## src/rtl/clock_pkg.sv

```systemverilog
// Shared types and constants for the BCD day-of-month entry block.
package clock_pkg;

  localparam int unsigned DIGIT_W        = 4;
  localparam int unsigned BIN_W          = 6;
  localparam int unsigned DAY_MIN        = 1;
  localparam int unsigned DAY_MAX        = 31;
  localparam int unsigned MONTH_MIN_DAYS = 28;
  localparam int unsigned TENS_MAX       = 3;
  localparam int unsigned ONES_MAX       = 9;

  typedef enum logic [1:0] {
    ST_IDLE      = 2'd0,
    ST_WAIT_ONES = 2'd1,
    ST_CHECK     = 2'd2
  } state_e;

  typedef struct packed {
    logic [DIGIT_W-1:0] tens;
    logic [DIGIT_W-1:0] ones;
  } bcd_pair_t;

  // A month length outside 28..31 is not trustworthy, so fall back to 31.
  function automatic logic [BIN_W-1:0] eff_max_day(input logic [BIN_W-1:0] max_day);
    if (max_day >= BIN_W'(MONTH_MIN_DAYS) && max_day <= BIN_W'(DAY_MAX)) begin
      return max_day;
    end
    return BIN_W'(DAY_MAX);
  endfunction

endpackage

```

## src/rtl/bcd_day_entry_if.sv

```systemverilog
// Keypad-side and result-side signals of the day entry block.
interface bcd_day_entry_if;
  import clock_pkg::*;

  logic               digit_valid;
  logic [DIGIT_W-1:0] digit;
  logic               abort;
  logic [BIN_W-1:0]   max_day;
  logic [BIN_W-1:0]   bin;
  logic               bin_valid;
  logic               err;
  logic               busy;

  modport master (
    output digit_valid, digit, abort, max_day,
    input  bin, bin_valid, err, busy
  );

  modport slave (
    input  digit_valid, digit, abort, max_day,
    output bin, bin_valid, err, busy
  );

endinterface

```

## src/rtl/bcd_pair_to_bin.sv

```systemverilog
// Two BCD digits to binary using tens*10 = (tens<<3)+(tens<<1).
module bcd_pair_to_bin
  import clock_pkg::*;
(
  input  logic [DIGIT_W-1:0] tens,
  input  logic [DIGIT_W-1:0] ones,
  output logic [BIN_W-1:0]   bin
);

  logic [BIN_W-1:0] tens_w;
  logic [BIN_W-1:0] ones_w;

  always_comb begin
    tens_w = BIN_W'(tens);
    ones_w = BIN_W'(ones);
    bin    = (tens_w << 3) + (tens_w << 1) + ones_w;
  end

endmodule

```

## src/rtl/bcd_day_entry.sv

```systemverilog
// Two-keypress BCD day entry with range check against the month length and an inter-digit timeout.
module bcd_day_entry
  import clock_pkg::*;
#(
  parameter int unsigned TIMEOUT_CYC = 50_000_000
)
(
  input  logic           clk,
  input  logic           rst,
  bcd_day_entry_if.slave bus
);

  localparam int unsigned     CNT_W    = (TIMEOUT_CYC > 1) ? $clog2(TIMEOUT_CYC) : 1;
  localparam logic [CNT_W-1:0] CNT_LAST = CNT_W'(TIMEOUT_CYC - 1);

  state_e           state_q, state_d;
  bcd_pair_t        pair_q, pair_d;
  logic [CNT_W-1:0] cnt_q, cnt_d;
  logic [BIN_W-1:0] bin_q, bin_d;
  logic             bin_valid_q, bin_valid_d;
  logic             err_q, err_d;
  logic             busy_q, busy_d;

  logic [BIN_W-1:0] value_c;
  logic [BIN_W-1:0] limit_c;
  logic             value_ok_c;

  bcd_pair_to_bin u_pair_to_bin (
    .tens (pair_q.tens),
    .ones (pair_q.ones),
    .bin  (value_c)
  );

  always_comb begin
    limit_c    = eff_max_day(bus.max_day);
    value_ok_c = (value_c >= BIN_W'(DAY_MIN)) && (value_c <= limit_c);
  end

  // Next-state and output decode; abort outranks any digit or timeout.
  always_comb begin
    state_d     = state_q;
    pair_d      = pair_q;
    cnt_d       = cnt_q;
    bin_d       = bin_q;
    bin_valid_d = 1'b0;
    err_d       = 1'b0;

    case (state_q)
      ST_IDLE: begin
        if (!bus.abort && bus.digit_valid) begin
          if (bus.digit <= DIGIT_W'(TENS_MAX)) begin
            pair_d.tens = bus.digit;
            cnt_d       = '0;
            state_d     = ST_WAIT_ONES;
          end else begin
            err_d = 1'b1;
          end
        end
      end

      ST_WAIT_ONES: begin
        if (bus.abort) begin
          state_d = ST_IDLE;
        end else if (bus.digit_valid) begin
          if (bus.digit <= DIGIT_W'(ONES_MAX)) begin
            pair_d.ones = bus.digit;
            state_d     = ST_CHECK;
          end else begin
            err_d   = 1'b1;
            state_d = ST_IDLE;
          end
        end else if (cnt_q == CNT_LAST) begin
          err_d   = 1'b1;
          state_d = ST_IDLE;
        end else begin
          cnt_d = cnt_q + CNT_W'(1);
        end
      end

      ST_CHECK: begin
        state_d = ST_IDLE;
        if (!bus.abort) begin
          if (value_ok_c) begin
            bin_d       = value_c;
            bin_valid_d = 1'b1;
          end else begin
            err_d = 1'b1;
          end
        end
      end

      default: state_d = ST_IDLE;
    endcase

    busy_d = (state_d != ST_IDLE);
  end

  always_ff @(posedge clk) begin
    if (rst) begin
      state_q     <= ST_IDLE;
      pair_q      <= '0;
      cnt_q       <= '0;
      bin_q       <= BIN_W'(DAY_MIN);
      bin_valid_q <= 1'b0;
      err_q       <= 1'b0;
      busy_q      <= 1'b0;
    end else begin
      state_q     <= state_d;
      pair_q      <= pair_d;
      cnt_q       <= cnt_d;
      bin_q       <= bin_d;
      bin_valid_q <= bin_valid_d;
      err_q       <= err_d;
      busy_q      <= busy_d;
    end
  end

  assign bus.bin       = bin_q;
  assign bus.bin_valid = bin_valid_q;
  assign bus.err       = err_q;
  assign bus.busy      = busy_q;

endmodule

```

## src/flat_wrapper.sv

```systemverilog
// flat-port wrapper written by rule: the top's interface ports become plain ports
module bcd_day_entry_flat import clock_pkg::*;
#(
  parameter int unsigned TIMEOUT_CYC = 50_000_000
)
  (clk, rst, bus_digit_valid, bus_digit, bus_abort, bus_max_day, bus_bin, bus_bin_valid, bus_err, bus_busy);
  bcd_day_entry_if bus_i ();
  input  logic clk;
  input  logic rst;
  input wire logic [$bits(bus_i.digit_valid)-1:0] bus_digit_valid;
  input wire logic [$bits(bus_i.digit)-1:0] bus_digit;
  input wire logic [$bits(bus_i.abort)-1:0] bus_abort;
  input wire logic [$bits(bus_i.max_day)-1:0] bus_max_day;
  output wire logic [$bits(bus_i.bin)-1:0] bus_bin;
  output wire logic [$bits(bus_i.bin_valid)-1:0] bus_bin_valid;
  output wire logic [$bits(bus_i.err)-1:0] bus_err;
  output wire logic [$bits(bus_i.busy)-1:0] bus_busy;
  assign bus_i.digit_valid = bus_digit_valid;
  assign bus_i.digit = bus_digit;
  assign bus_i.abort = bus_abort;
  assign bus_i.max_day = bus_max_day;
  assign bus_bin = bus_i.bin;
  assign bus_bin_valid = bus_i.bin_valid;
  assign bus_err = bus_i.err;
  assign bus_busy = bus_i.busy;
  bcd_day_entry #(.TIMEOUT_CYC(TIMEOUT_CYC)) u_core (.clk(clk), .rst(rst), .bus(bus_i));
endmodule
```

## config.mk

```make
export PLATFORM = asap7
export DESIGN_NAME = bcd_day_entry_flat
export DESIGN_NICKNAME = d
export VERILOG_FILES = /design/src/rtl/clock_pkg.sv /design/src/rtl/bcd_day_entry_if.sv /design/src/rtl/bcd_pair_to_bin.sv /design/src/rtl/bcd_day_entry.sv /design/src/flat_wrapper.sv
export SDC_FILE = /design/constraint.sdc
export NUM_CORES = 1
export LEC_CHECK = 0
export BUFFER_PORTS_ARGS = -buffer_cell BUFx3_ASAP7_75t_R
export CAP_MARGIN = 10
export CORE_ASPECT_RATIO = 0.5
export CORE_MARGIN = 1.2
export CORE_UTILIZATION = 37
export CORNER = TC
export CTS_CLUSTER_DIAMETER = 5
export DETAILED_ROUTE_END_ITERATION = 12
export GPL_ROUTABILITY_DRIVEN = 1
export GPL_TIMING_DRIVEN = 0
export SLEW_MARGIN = 20
export SYNTH_ARGS = -nofsm -noshare
export SYNTH_HDL_FRONTEND = slang
export SYNTH_SLANG_ARGS = --single-unit
```

## constraint.sdc

```tcl
# times in ps, capacitances in fF
create_clock -name clk -period 478 [get_ports clk]
set_clock_uncertainty 10 [all_clocks]
set_input_delay 0 -clock clk [delete_from_list [all_inputs] [get_ports clk]]
set_output_delay 0 -clock clk [all_outputs]
set_load 2 [all_outputs]
```

==> impl_metrics.ini, run 1 <==
[status]
status = completed

[sta]
setup_viol = 0
fin_ws_ps = 21.8
finalHoldViolCount = 0
min_period_ps = 456
finalMaxSlewViolations = 0
maxSlewHeadroom_pct = 80.9
holdWs_ps = 0.721
grt_setup_unrepaired = no
worstMarginPinSlew_ps = 61.2
clock.fmax_mhz = 2190
tns_ps = 0
final.period_utilization_pct = 95.4

[yosys]
postSynthCellCount = 262
synth-seq-area-share_pct = 38.3
syn_avg_cell_area_um2 = 0.131
syn_area_um2 = 34.3
yosysUniqueCellTypes = 31
synth_seq_cells = 45
yosysWarnings = 1
syn_nets = 278
async_reset_ff_share_pct = 0
synth_ff_type = DFFHQNx1

[critical_path]
timing.rr.start = u_core.pair_q[4]
endpoint_kind = flip-flop
cp-start-kind = flip-flop
crit_fanout = 10
cp.required_ps = 515
critical_path_class = flip-flop to flip-flop
slowest_stage = DFFHQNx1
slowest_delay_ps = 60
rr_endpoint = u_core.bus.bin[3]
r2r_slack_ps = 22
r2r_cells = 13
worstPathArrival_ps = 493
path_cells = INVx2 -> FAx1 -> INVx1 -> NAND3x1 -> FAx1 -> BUFx3 -> AND3x1 -> AND4x1 -> AND5x1 -> OR3x1 -> BUFx4f -> AO21x1 -> AND3x1

[global_route]
grt_max_degree = 14
grt_overflow_total = 0
grt_pass1_wl_um = 1040
track_usage_pct = 5.41
grt_pass1_vias = 2346

[layout]
n_fill_cell = 455
drive_above_1_share_pct = 39.3
layout_common_cells = 45 x DFFHQNx1, 31 x BUFx3, 28 x INVx1
final_common_cell = DFFHQNx1
fin_nets = 333
synthToLayoutAreaGrowth_pct = 18.4
antennaDiodeCount = 0
utilization_pct = 46.2

[place]
port_buffers = 22
hpwl_um = 454
gp_congestion = 0.563
pre_cts_ws_ps = -39.5

[hold_path]
hp-class = primary input to flip-flop
min_from = bus_digit_valid
whs_path_depth = 5
hold-path-endpoint = u_core.state_q[1]

[route]
dr_total_vias = 2434
first_pass_iters = 4
initialDrtViolationCount = 21
route.detailed.wl_per_inst_um = 1.71
antenna_left = 0
drcViolationCount = 0
post_drt_via_cell_ratio = 6.65
wirelength_um = 626

[die]
core_area_um2 = 87.8
rows = 24
start_util_pct = 39.0
io_pins = 23
dieWidth_um = 16.0
die_area_um2 = 147
die_h_um = 9.21

[cts]
cts.htree.levels = 2
clk_latency_ps = 58
clock-root-buffer = BUFx4
cts_buffer_depth = 2
cts_tree = built
path_clk_slew_ps = 25
clock-sinks = 45
cts_buffers = 5

[pwr]
p_leak_nw = 39.8
cellPowerDensity_mw_per_mm2 = 4930
ir_drop_mv = 1.25

[flow_run]
maxCapViolCount = 0
## cells in the mapped netlist (all sizes together) (3+ instances only)
library cell / n / area share (%)
AND3: 12 / 3.1
BUF: 13 / 3.7
OR4: 13 / 3.9
OR3: 22 / 5.6
OA211: 19 / 6.5
NOR3: 3 / 1.4
NOR2: 13 / 3.3
INV: 30 / 3.8
AND2: 8 / 2.0
OA21: 4 / 1.2
DFFHQN: 45 / 38
OR5: 7 / 2.4
NAND2: 21 / 5.4
XNOR2: 7 / 3.3
OAI21: 13 / 4.4
AO21: 6 / 1.5
OR2: 8 / 2.0
XOR2: 6 / 2.8
## critical path: cells and delay by family, from the launching register on
family,cells,cell delay [ps]
fa+ha+maj,2,92
flops,1,60
simple gates,6,173
compound gates,1,19
buf+inv,4,88
## layer usage
layer	global-route usage, %	routed length, µm	vias up
M1	-	-	1014
M4	2.07	44	22
M6	0	0	0
M3	10.7	301	96
M7	0	0	-
M2	11.8	260	1302
M5	1.65	19	0
## metrics by stage
stage | instances | cell area [µm²] | power, W
after global routing | 366 | 40.6 | 0.000206
after detailed placement | 332 | 37.6 | 0.000131
after CTS | 363 | 40.3 | 0.000201
after floorplan | 262 | 34.3 | 0.000126
final | 366 | 40.6 | 0.000200
after global placement | 332 | 37.6 | 0.000131
## registers in the layout, summed over array words and instances, names as in the netlist
| name | cells |
|---|---|
| u_core.bus.bin | 6 |
| u_core.bus.busy | 1 |
| u_core.cnt_q | 26 |
| u_core.state_q | 2 |
| u_core.bus.bin_valid | 1 |
| u_core.pair_q | 8 |
| u_core.bus.err | 1 |
## cells by family (layout without fill, tap and decap cells)
| group | Yosys count | after routing | synth area share (%) |
|---|---|---|---|
| adders and majority gates | 2 | 2 | 1.19 |
| AOI/OAI and AO/OA | 48 | 48 | 16.4 |
| DFF | 45 | 45 | 38.3 |
| and+or+nand+nor | 111 | 111 | 30.5 |
| xor gates and xnor gates | 13 | 13 | 6.09 |
| buffers and inverters | 43 | 99 | 7.53 |
## power by group
part | total (W) | switching [W] | leakage, nW | internal, W
Combinational | 0.0000165 | 0.00000802 | 28.8 | 0.00000849
Clock | 0.0000717 | 0.0000364 | 1.18 | 0.0000353
Sequential | 0.000112 | 0.000000511 | 9.84 | 0.000111
Total | 0.000200 | 0.0000449 | 39.8 | 0.000155
## cell type report
cell class / count / area [µm²] / area share (%)
multi-input cells: 174 / 18.6 / 45.7
flip-flops and latches: 45 / 13.1 / 32.3
repair buffers: 48 / 3.91 / 9.63
well taps: 48 / 1.40 / 3.45
inverters: 30 / 1.34 / 3.31
plain buffers: 13 / 1.30 / 3.20
clock buffers: 8 / 0.948 / 2.34
## timing repair
item | CTS | global route
setup buffers | 3 | 3
pin swaps | 1 | 3
hold endpoints to repair | 12 | 0
hold buffers | 20 | 0
endpoints found under the setup margin | 7 | 7
gates resized for setup | 0 | 3
## how the worst max path moves through the flow
stage                     start                 to  slack (ps)  cells past startpoint
2_1_floorplan  u_core.pair_q[4]  u_core.bus.bin[3]         0.2                     12
3_3_place_gp   u_core.pair_q[4]  u_core.bus.bin[3]         -37                     12
3_5_place_dp   u_core.pair_q[4]  u_core.bus.bin[3]         -40                     12
4_1_cts        u_core.pair_q[6]  u_core.bus.bin[3]           7                     13
5_1_grt        u_core.pair_q[4]  u_core.bus.bin[3]         0.4                     13
6_report       u_core.pair_q[4]  u_core.bus.bin[3]          22                     13
No activity file was read; power rests on OpenSTA's default activity.
==> inputs of run 2 (changes only) <==
--- a/config.mk
+++ b/config.mk
@@ -5,6 +5,7 @@
 export SDC_FILE = /design/constraint.sdc
 export NUM_CORES = 1
 export LEC_CHECK = 0
+export ABC_AREA = 1
 export BUFFER_PORTS_ARGS = -buffer_cell BUFx3_ASAP7_75t_R
 export CAP_MARGIN = 10
 export CORE_ASPECT_RATIO = 0.5
==> run 2 against run 1 <==
Against the previous run:
- hold slack better by 0.41 ps
- clock power hardly changed
- utilization is 0.96 points lower
- largest power group unchanged
- synthesized area is 19% higher
- power is 2.3% higher
- fmax is 0.42% higher
- non-clock buffer count is 6 lower
- die area is 15% higher
- via count is 13% higher
- global-route usage is 0.13 points higher
==> impl_metrics.ini, run 2 <==
[status]
status = completed

[sta]
finalHoldViolCount = 0
maxSlewHeadroom_pct = 67.8
final.period_utilization_pct = 95.0
min_period_ps = 454
grt_setup_unrepaired = no
setup_viol = 0
finalMaxSlewViolations = 0
worstMarginPinSlew_ps = 103
fin_ws_ps = 23.7
clock.fmax_mhz = 2200

[layout]
synthToLayoutAreaGrowth_pct = 15.3
final_common_cell = INVx1
regMostFlops = u_core.cnt_q
utilization_pct = 45.2
drive_above_1_share_pct = 27.3
fin_nets = 415
largest_reg_flops = 26
layout_common_cells = 60 x INVx1, 45 x NAND2x1, 45 x DFFHQNx1
final_area_um2 = 46.8
antennaDiodeCount = 0

[global_route]
busiest_layer = M2
grtUsagem3_pct = 11.2
use_m2_pct = 12.3
track_usage_pct = 5.54
grt_max_degree = 16
use_m4_pct = 1.60
grt_overflow_total = 0
grt_pass1_wl_um = 1240
grt_pass1_vias = 2761

[critical_path]
timing.rr.start = u_core.pair_q[4]
cp_top_family = simple AND/OR/NAND/NOR gates
cp.buffers_inverters = 3
crit_fanout = 6
endpoint_kind = flip-flop
path_cells = INVx1 -> FAx1 -> OR2x2 -> FAx1 -> BUFx3 -> AND2x2 -> AND3x1 -> NAND3x1 -> OAI21x1 -> NOR2x1 -> NAND2x1 -> AOI21x1 -> BUFx2
worstPathArrival_ps = 503
slowest_delay_ps = 66
slowest_stage = DFFHQNx1
r2r_cells = 13
cp.required_ps = 527
cp-start-kind = flip-flop
critical_path_class = flip-flop to flip-flop
r2r_slack_ps = 24
crit_top_cell = FAx1
rr_endpoint = u_core.bus.bin[3]

[route]
antenna_left = 0
initialDrtViolationCount = 14
route.detailed.wl_per_inst_um = 1.58
drcViolationCount = 0
wirelength_um = 714
dr_total_vias = 2756
first_pass_iters = 4
post_drt_via_cell_ratio = 6.10

[yosys]
yosysMostFrequentCell = INVx1
postSynthCellCount = 345
yosys.area.top_type = DFFHQNx1
synth_top_cell_area_share_pct = 32.3
synth_xor_area_share_pct = 3.55
yosysWarnings = 1
async_reset_ff_share_pct = 0
synth_ff_type = DFFHQNx1
syn_avg_cell_area_um2 = 0.118
yosysUniqueCellTypes = 28
synth_area_leaders = DFFHQNx1 32%, NAND2x1 9.7%, NOR2x1 8.6%
synth_comb_area_leader = simple AND/OR/NAND/NOR gates
synth_simple_gate_area_share_pct = 35.4
synth_adder_area_share_pct = 1.01
syn_nets = 361
synth_seq_cells = 45
syn_area_um2 = 40.6
synthTopCellsByCount = 60 x INVx1, 45 x DFFHQNx1, 45 x NAND2x1
synth-seq-area-share_pct = 32.3
synth_compound_area_share_pct = 19.5

[die]
die_h_um = 9.81
dieWidth_um = 17.2
io_pins = 23
rows = 26
start_util_pct = 39.3
die_area_um2 = 169
core_area_um2 = 103

[cts]
cts_resized = 0
cts_tree = built
cts_buffer_depth = 2
clock-root-buffer = BUFx4
cts.htree.levels = 2
cts_buffers = 5
clk_latency_ps = 60
path_clk_slew_ps = 29
clock-sinks = 45

[place]
gp_congestion = 0.536
pre_cts_ws_ps = -4.05
hpwl_um = 562
port_buffers = 21
dpl-instance-area_um2 = 44.0

[hold_path]
whs_path_depth = 7
min_from = bus_digit_valid
hp-class = primary input to flip-flop
hold-path-endpoint = u_core.bus.err

[pwr]
power_w = 0.000205
p_leak_nw = 41.6
ir_drop_mv = 1.06
cellPowerDensity_mw_per_mm2 = 4370

[flow_run]
maxCapViolCount = 0
==> run 2: cell types whose count changed in the layout (fill, tap and decap cells not counted), sizes merged, moves of 12 or more <==
cell | previous run | this run
INV | 30 | 63
NOR2 | 13 | 42
NAND2 | 21 | 46
AOI21 | 1 | 24
OA211 | 19 | 0
OR3 | 22 | 4
OR4 | 13 | 1
==> run 2: area by class of cell <==
class / count / area (µm²)
inverters: 61 / 2.68
repair buffers: 47 / 3.76
multi-input cells: 231 / 24.1
clock buffers: 6 / 0.714
flip-flops and latches: 45 / 13.1
plain buffers: 8 / 0.685
well taps: 52 / 1.52
fillers: 544 / 56.7
clock inverters: 2 / 0.204
==> run 2: stage by stage <==
step	hold WS (ps)	setup TNS [ps]	std cells
2_1_floorplan	-0.325	0	345
4_1_cts	0.187	0	452
3_5_place_dp	17.9	-15.8	418
3_3_place_gp	17.5	-5.10	418
6_report	1.13	0	452
5_1_grt	1.79	0	452
==> run 2: cell families (layout without fill, tap and decap cells) <==
kind of cell | count (synthesis) | after routing
fa+ha+maj | 2 | 2
compound gates | 72 | 72
buf+inv | 69 | 124
flops | 45 | 45
xor+xnor | 9 | 9
simple gates | 148 | 148
==> run 2: tightest hold or removal path: stages <==
cell	delay, ps
BUFx2	15
BUFx3	18
INVx1	9
OAI21x1	9
AND3x1	15
NOR2x1	10
AOI21x1	10
==> run 2: how the worst max path moves through the flow <==
stage,from,to,slack [ps],depth (start not counted)
final,u_core.pair_q[4],u_core.bus.bin[3],24,13
after global routing,u_core.pair_q[4],u_core.bus.bin[3],0.5,13
after CTS,u_core.pair_q[4],u_core.bus.bin[3],21,13
after detailed placement,u_core.pair_q[4],u_core.bus.bin[3],-4,11
after global placement,u_core.pair_q[4],u_core.bus.bin[3],-2,11
after floorplan,u_core.pair_q[4],u_core.bus.bin[4],36,11
==> run 2: routing by layer <==
layer  wire length (µm)  up-vias
M5                   19        0
M2                  302     1471
M4                   37       16
M6                    0        0
M3                  355       77
M7                    0        -
M1                    -     1192
==> run 2: where the power goes <==
| part | switching [W] | internal, W |
|---|---|---|
| Sequential | 0.000000598 | 0.000111 |
| Combinational | 0.0000116 | 0.00000942 |
| Clock | 0.0000413 | 0.0000305 |
| Total | 0.0000535 | 0.000151 |
==> run 2: repair_timing <==
| action | in CTS | in global routing |
|---|---|---|
| endpoints found under the hold margin | 22 | 0 |
| setup buffers | 2 | 0 |
| endpoints found under the setup margin | 5 | 0 |
| hold buffers | 24 | 0 |
